**src/rtl/bcd_to_binary_seq_if.sv**
```systemverilog
// Valid/ready bus for the BCD-to-binary converter: BCD operand in, binary result out.
interface bcd_to_binary_seq_if #(
  parameter int unsigned DIGITS = 2,
  parameter int unsigned BIN_W  = 7
);
  logic [4*DIGITS-1:0] bcd;
  logic                in_valid;
  logic                in_ready;
  logic [BIN_W-1:0]    binary;
  logic                error;
  logic                out_valid;
  logic                out_ready;

  modport master (
    output bcd, in_valid, out_ready,
    input  in_ready, binary, error, out_valid
  );

  modport slave (
    input  bcd, in_valid, out_ready,
    output in_ready, binary, error, out_valid
  );
endinterface

```
**src/rtl/bcd_to_binary_seq.sv**
```systemverilog
// Sequential packed-BCD to binary converter (reverse double dabble), one
// shift/correct step per clock, with illegal-digit detection on accept.
module bcd_to_binary_seq #(
  parameter int unsigned DIGITS = 2,
  parameter int unsigned BIN_W  = 7
) (
  input  logic                 i_clk,
  input  logic                 i_rst,
  bcd_to_binary_seq_if.slave   io_bus
);
  localparam int unsigned SW = 4 * DIGITS;
  localparam int unsigned CW = $clog2(BIN_W + 1);

  typedef enum logic [1:0] {StIdle, StConv, StDone} state_e;

  state_e              r_state, w_state_next;
  logic [SW-1:0]       r_s;
  logic [BIN_W-1:0]    r_r;
  logic [BIN_W-1:0]    r_binary;
  logic                r_error;
  logic [CW-1:0]       r_cnt;
  logic [SW+BIN_W-1:0] w_sr_shift;
  logic [SW-1:0]       w_s_shift;
  logic [SW-1:0]       w_s_corr;
  logic                w_illegal;
  logic                w_accept;
  logic                w_last;

  assign w_accept   = (r_state == StIdle) && io_bus.in_valid;
  assign w_last     = (r_cnt == CW'(BIN_W - 1));
  assign w_sr_shift = {r_s, r_r} >> 1;
  assign w_s_shift  = w_sr_shift[SW+BIN_W-1:BIN_W];

  always_comb begin
    w_illegal = 1'b0;
    for (int i = 0; i < DIGITS; i++) begin
      if (io_bus.bcd[4*i +: 4] > 4'd9) w_illegal = 1'b1;
    end
  end

  // Halving a BCD digit that received the carry-in bit from its neighbour
  // overshoots by 8 -> 5; subtracting 3 restores the decimal weight.
  always_comb begin
    w_s_corr = w_s_shift;
    for (int i = 0; i < DIGITS; i++) begin
      if (w_s_shift[4*i +: 4] >= 4'd8) w_s_corr[4*i +: 4] = w_s_shift[4*i +: 4] - 4'd3;
    end
  end

  always_comb begin
    w_state_next = r_state;
    unique case (r_state)
      StIdle:  if (io_bus.in_valid) w_state_next = w_illegal ? StDone : StConv;
      StConv:  if (w_last) w_state_next = StDone;
      StDone:  if (io_bus.out_ready) w_state_next = StIdle;
      default: w_state_next = StIdle;
    endcase
  end

  always_ff @(posedge i_clk) begin
    if (i_rst) r_state <= StIdle;
    else       r_state <= w_state_next;
  end

  always_ff @(posedge i_clk) begin
    if (i_rst) begin
      r_s      <= '0;
      r_r      <= '0;
      r_cnt    <= '0;
      r_binary <= '0;
      r_error  <= 1'b0;
    end else if (w_accept) begin
      r_s   <= io_bus.bcd;
      r_r   <= '0;
      r_cnt <= '0;
      if (w_illegal) begin
        r_binary <= '0;
        r_error  <= 1'b1;
      end
    end else if (r_state == StConv) begin
      r_s   <= w_s_corr;
      r_r   <= w_sr_shift[BIN_W-1:0];
      r_cnt <= r_cnt + CW'(1);
      if (w_last) begin
        r_binary <= w_sr_shift[BIN_W-1:0];
        r_error  <= 1'b0;
      end
    end
  end

  assign io_bus.in_ready  = (r_state == StIdle);
  assign io_bus.out_valid = (r_state == StDone);
  assign io_bus.binary    = r_binary;
  assign io_bus.error     = r_error;
endmodule

```
**src/flat_wrapper.sv**
```systemverilog
// flat-port wrapper written by rule: the top's interface ports become plain ports
module bcd_to_binary_seq_flat 
#(
  parameter int unsigned DIGITS = 2,
  parameter int unsigned BIN_W  = 7
)
  (i_clk, i_rst, io_bus_bcd, io_bus_in_valid, io_bus_out_ready, io_bus_in_ready, io_bus_binary, io_bus_error, io_bus_out_valid);
  bcd_to_binary_seq_if #(.DIGITS(DIGITS), .BIN_W(BIN_W)) io_bus_i ();
  input  logic i_clk;
  input  logic i_rst;
  input wire logic [$bits(io_bus_i.bcd)-1:0] io_bus_bcd;
  input wire logic [$bits(io_bus_i.in_valid)-1:0] io_bus_in_valid;
  input wire logic [$bits(io_bus_i.out_ready)-1:0] io_bus_out_ready;
  output wire logic [$bits(io_bus_i.in_ready)-1:0] io_bus_in_ready;
  output wire logic [$bits(io_bus_i.binary)-1:0] io_bus_binary;
  output wire logic [$bits(io_bus_i.error)-1:0] io_bus_error;
  output wire logic [$bits(io_bus_i.out_valid)-1:0] io_bus_out_valid;
  assign io_bus_i.bcd = io_bus_bcd;
  assign io_bus_i.in_valid = io_bus_in_valid;
  assign io_bus_i.out_ready = io_bus_out_ready;
  assign io_bus_in_ready = io_bus_i.in_ready;
  assign io_bus_binary = io_bus_i.binary;
  assign io_bus_error = io_bus_i.error;
  assign io_bus_out_valid = io_bus_i.out_valid;
  bcd_to_binary_seq #(.DIGITS(DIGITS), .BIN_W(BIN_W)) u_core (.i_clk(i_clk), .i_rst(i_rst), .io_bus(io_bus_i));
endmodule
```
**config.mk**
```make
export PLATFORM = ihp-sg13g2
export DESIGN_NAME = bcd_to_binary_seq_flat
export DESIGN_NICKNAME = d
export VERILOG_FILES = /design/src/rtl/bcd_to_binary_seq_if.sv /design/src/rtl/bcd_to_binary_seq.sv /design/src/flat_wrapper.sv
export SDC_FILE = /design/constraint.sdc
export NUM_CORES = 1
export LEC_CHECK = 0
export BUFFER_PORTS_ARGS = -buffer_cell sg13g2_buf_2
export CORE_AREA = 18 18 101 104
export CTS_CLUSTER_DIAMETER = 200
export DETAILED_ROUTE_END_ITERATION = 10
export DIE_AREA = 0 0 119 122
export GPL_ROUTABILITY_DRIVEN = 0
export PLACE_DENSITY = 0.7
export SYNTH_ARGS = -nofsm -noshare
export SYNTH_HDL_FRONTEND = slang
export SYNTH_SLANG_ARGS = --single-unit
```
**constraint.sdc**
```tcl
create_clock -name i_clk -period 0.8 [get_ports i_clk]
set_input_delay 0.12 -clock i_clk [delete_from_list [all_inputs] [get_ports i_clk]]
set_output_delay 0.12 -clock i_clk [all_outputs]
set_load 0.02 [all_outputs]
```
=== After elaboration in Yosys (flattened, before gate mapping) ===
Index checks and enable logic that the tools add are counted.

* Add/sub/neg operators: 3
* Mux-type cells: 19
* Eq/ne operators: 7
* Reduce and logical (&&, ||, !) cells: 7
* $lt $le $gt $ge: 4

{| class="wikitable"
|+ Operators by type and width
! kind !! number
|-
| $mux 7 || 4
|-
| $mux 8 || 2
|-
| $gt 4x4->1 const B || 2
|-
| $mux 2 || 4
|-
| $mux 4 || 2
|-
| $mux 1 || 6
|-
| $pmux 2 s3 || 1
|-
| $reduce_and 3->1 || 2
|-
| $ge 3x4->1 const B || 1
|-
| $ge 4x4->1 const B || 1
|-
| $ne 2x1->1 const B || 2
|-
| $ne 2x2->1 const B || 2
|-
| $reduce_bool 2->1 || 2
|-
| $sub 3x2->4 const B || 1
|-
| $sub 4x2->4 const B || 1
|-
| $add 3x1->3 const B || 1
|-
| $eq 3x3->1 const B || 1
|-
| $eq 2x1->1 const B || 1
|-
| $eq 2x2->1 const B || 1
|-
| $logic_not 2->1 || 1
|-
| $reduce_or 2->1 || 1
|-
| $logic_and 1x1->1 || 1
|}

* Bits in registers: 28
* Bits of input ports: 12
* Logic and storage cells: 46

=== Longest topological paths before layout ===
* Depth in word-level cells: 6
* Depth in mapped cells: 6
* Mapped depth without buffers: 4

=== Worst setup path after synthesis ===
No wires, ideal clock.

* Path kind: reg2reg
* Start: register u_core.r_state[1]
* End: register u_core.r_binary[0] (netlist: u_core.io_bus.binary[0])
* Buffers on the path: 2
* Arrival time: 0.786 ns
* Slack: -0.108 ns
* Setup time: 0.122 ns
* Stages on the path, launching flop included: 7
* Period minus slack after synthesis: 0.908 ns
* Cells stage by stage: dfrbpq_1 -> nor2_2 -> and2_1 -> buf_8 -> and2_1 -> buf_4 -> o21ai_1

* Longest elaborated chain between the ends: 4
* Elaborated cells on any way between the ends: 8
* Classes of those cells: 2 x eq/ne; 1 x mux; 5 x reduce/logical

{| class="wikitable"
|+ RTL lines
! element !! line !! text
|-
| start: declaration || bcd_to_binary_seq.sv:16 || <nowiki>state_e r_state, w_state_next;</nowiki>
|-
| start signal: assignment || bcd_to_binary_seq.sv:61 || <nowiki>if (i_rst) r_state <= StIdle;</nowiki>
|-
| start signal: assignment || bcd_to_binary_seq.sv:62 || <nowiki>else r_state <= w_state_next;</nowiki>
|-
| $logic_not 2->1 * || -- ||
|-
| net io_bus_in_ready || flat_wrapper.sv:14 || <nowiki>output wire logic [$bits(io_bus_i.in_ready)-1:0] io_bus_in_ready;</nowiki>
|-
| $logic_and 1x1->1 * || bcd_to_binary_seq.sv:29 || <nowiki>assign w_accept = (r_state == StIdle) && io_bus.in_valid;</nowiki>
|-
| $ne 2x1->1 (no line) or $reduce_bool 2->1 (tied branches) || -- ||
|-
| $reduce_and 3->1 (no line) || -- ||
|-
| end signal: assignment || bcd_to_binary_seq.sv:85 || <nowiki>r_binary <= w_sr_shift[BIN_W-1:0];</nowiki>
|-
| end: declaration || bcd_to_binary_seq.sv:19 || <nowiki>logic [BIN_W-1:0] r_binary;</nowiki>
|}

Mark *: on every way through the listed nets, which the timed path passes. The rest lies on a longest branch.
A chain may end at the register's enable or synchronous reset.

=== Worst setup path in the final report ===
* Start: register u_core.r_state[0]
* End: register u_core.r_binary[5] (netlist: u_core.io_bus.binary[5])

* Longest elaborated chain between the ends: 4
* Elaborated cells on any way between the ends: 8
* Classes of those cells: 2 x eq/ne; 1 x mux; 5 x reduce/logical

{| class="wikitable"
|+ RTL lines
! element !! line
|-
| $logic_not 2->1 || bcd_to_binary_seq.sv:29
|-
| $logic_and 1x1->1 || bcd_to_binary_seq.sv:29
|-
| $ne 2x1->1 (no line) or $reduce_bool 2->1 (tied branches) || --
|-
| $reduce_and 3->1 (no line) || --
|}

Parallel ways exist; a longest one is shown, timed or not.

==> metrics.csv <==
metric,value,unit
status,finished with violations,
violations,negative setup slack,
nFillCells,400,
drv_slew,0,
cts_buffer_depth,2,
synth_area,2570,um^2
drt-metal2-wl,2.76,mm
dpl_cell_area,3120,um^2
worstMarginPinSlew,0.178,ns
ys_warn_count,1,
antenna_cells,0,
clock.fmax,1140,MHz
drt_wl_total,4.91,mm
setup_violations,29,
power_frac_seq,67.0,%
nNetsFinal,263,
setup_ws,-0.0799,ns
clk_pin_slew,0.05,ns
drt_pass1_iterations,4,
vias,1287,
dp_hpwl,3.63,mm
cp.arrival,0.96,ns
p_leak,226,nW
first_global_vias,1317,
rows,22,
period_needed,0.880,ns
crit_path_end_kind,flop,
synth_cells,152,
final_hold_viol_count,0,
drt_iter0_markers,72,
final_area,3520,um^2
clock_sinks,27,
grt_pass1_wl,7.64,mm
dr_wl_metal4,65,um
taps,0,
cp-start-kind,flop,
pwr-share-clk,18.7,%
power_frac_comb,14.4,%
internal_power,2.35,mW
antenna_found_initial,0,
core,6870,um^2
portBuffers,21,
avgSynthCellArea,16.9,um^2
dr.max_layer_used,Metal4,
drv_fanout,0,
drive_gt1_share,27.1,%
p_sw,509,uW
ios,22,
rsz0062_at_grt,yes,
place_inst,224,
area_delta_synth_final,36.8,%
seq_area_frac_synth,51.4,%
path_max_fanout,7,
hold_path_class,in2reg,
setup.worst_path.class,reg2reg,
htree_levels,2,
instances_no_fill,251,
drcViolationCount,0,
wire_per_inst,19.6,um
tns,-1.70,ns
skew,0.00665,ns
crit_required,0.88,ns
power.density,811,nW/um^2
vdd_drop_max,5580,uV
grt-ovfl-total,0,
fp.dieH,122,um
clock_latency,0.20,ns
fin_crit_sh,110,%
synth_seq_cells,27,
wl_metal3,2.08,mm
track_usage,4.80,%
viasPerCell,5.13,
cts_root_buf,buf_4,
power,2.86,mW
die_w,119,um
cts_tree,built,
drtAntennaViolNets,0,
max_slew_margin,92.9,%
synth.distinct_cells,28,
grt_max_degree,9,
floorplan.initialDensity,37.5,%
numCtsBuffers,5,
switching_share,17.8,%
die_area,14500,um^2
drv_cap,0,
==> what timing repair did <==
action | CTS | global route
endpoints found under the setup margin | 25 | 29
hold buffers | 0 | 0
resized for setup | 16 | 18
setup buffers | 8 | 13
pin swaps | 10 | 18
==> layer usage <==
| layer | GRT usage (%) | up-vias |
|---|---|---|
| Metal5 | 0 | - |
| Metal2 | 13.0 | 559 |
| Metal4 | 0 | 0 |
| Metal1 | - | 711 |
| Metal3 | 7.06 | 17 |
==> worst max-delay path: stages (launching register included) <==
cell	delay (ns)
dfrbpq_2	0.22
buf_1	0.08
nor2_2	0.06
and2_2	0.15
and2_2	0.17
o21ai_1	0.08
==> through the flow <==
stage          utilization, %  setup slack, ns  hold slack (ns)
3_5_place_dp             45.4          -0.0765            0.287
4_1_cts                  48.6          -0.0783            0.105
3_3_place_gp             45.4          -0.0692            0.279
2_1_floorplan               -          -0.0542            0.226
6_report                 51.3          -0.0799            0.116
5_1_grt                  51.3           -0.138            0.107
==> Yosys cell counts <==
library cell	instances	share of area, %
a21oi_1	15	5.3
a221oi_1	3	1.7
a22oi_1	5	2.1
and2_1	5	1.8
and3_1	1	0.49
buf_1	1	0.28
buf_2	1	0.35
buf_4	4	2.3
buf_8	3	2.7
dfrbpq_1	27	51
inv_1	8	1.7
mux2_1	1	0.70
nand2_1	22	6.2
nand2b_1	2	0.70
nand2b_2	1	0.56
nand3_1	1	0.35
nand3b_1	16	7.9
nor2_1	4	1.1
nor2_2	2	0.85
nor2b_1	1	0.35
nor2b_2	1	0.49
nor3_1	3	1.1
o21ai_1	17	6.0
or2_1	2	0.70
or2_2	1	0.42
tiehi	1	0.28
xnor2_1	1	0.56
xor2_1	3	1.7
==> cells in the final DEF, fill, tap and decap left out, types with 3 or more instances in the layout <==
| master | Yosys | layout |
|---|---|---|
| buf_1 | 1 | 43 |
| tiehi | 1 | 27 |
| buf_2 | 1 | 25 |
| dfrbpq_1 | 27 | 24 |
| nand2_1 | 22 | 20 |
| o21ai_1 | 17 | 17 |
| nand3b_1 | 16 | 16 |
| a21oi_2 | 0 | 8 |
| a21oi_1 | 15 | 7 |
| buf_8 | 3 | 7 |
| nor2_2 | 2 | 6 |
| inv_1 | 8 | 6 |
| buf_4 | 4 | 6 |
| a22oi_1 | 5 | 5 |
| xor2_1 | 3 | 3 |
| a221oi_1 | 3 | 3 |
| and2_1 | 5 | 3 |
| dfrbpq_2 | 0 | 3 |
==> state kept, by name (all words and copies together) (netlist names) <==
| name | cells |
|---|---|
| u_core.r_s | 8 |
| u_core.io_bus.binary | 7 |
| u_core.r_r | 6 |
| u_core.r_cnt | 3 |
| u_core.r_state | 2 |
| u_core.io_bus.error | 1 |
==> cells by family after synthesis <==
family / count (synthesis) / share of synthesized area (%)
simple gates: 62 / 23.0
buf+inv: 17 / 7.33
xor+xnor: 4 / 2.26
flops: 27 / 51.4
other cells: 1 / 0.282
mux: 1 / 0.705
compound gates: 40 / 15.1
==> power groups by stage <==
| stage | sequential, mW | combinational [mW] | clock [mW] |
|---|---|---|---|
| 3_5_place_dp | 1.94 | 0.295 | 0 |
| 3_3_place_gp | 1.94 | 0.292 | 0 |
| 2_1_floorplan | 1.94 | 0.210 | 0 |
| 5_1_grt | 1.91 | 0.444 | 0.610 |
| 4_1_cts | 1.91 | 0.349 | 0.562 |
| 6_report | 1.91 | 0.410 | 0.534 |
==> layout make-up <==
class | count | area, um^2 | share of cell area [%]
Multi-Input combinational cell | 107 | 1140 | 32.3
Tie cell | 27 | 196 | 5.56
Clock buffer | 6 | 79.8 | 2.27
Timing Repair Buffer | 75 | 711 | 20.2
Inverter | 8 | 63.5 | 1.80
Sequential cell | 27 | 1330 | 37.7
Clock inverter | 1 | 5.44 | 0.155
==> path summary, 6_finish.rpt <==
path / end / slack, ns / startpoint / depth (start not counted)
setup / recovery: u_core.io_bus.binary[5] / -0.08 / u_core.r_state[0] / 5
hold / removal: u_core.r_s[7] / 0.12 / io_bus_bcd[7] / 3
setup reg to reg: u_core.io_bus.binary[5] / -0.08 / u_core.r_state[0] / 5
hold reg to reg: u_core.io_bus.error / 0.29 / u_core.io_bus.error / 2
(Power assumes the default switching activity.)
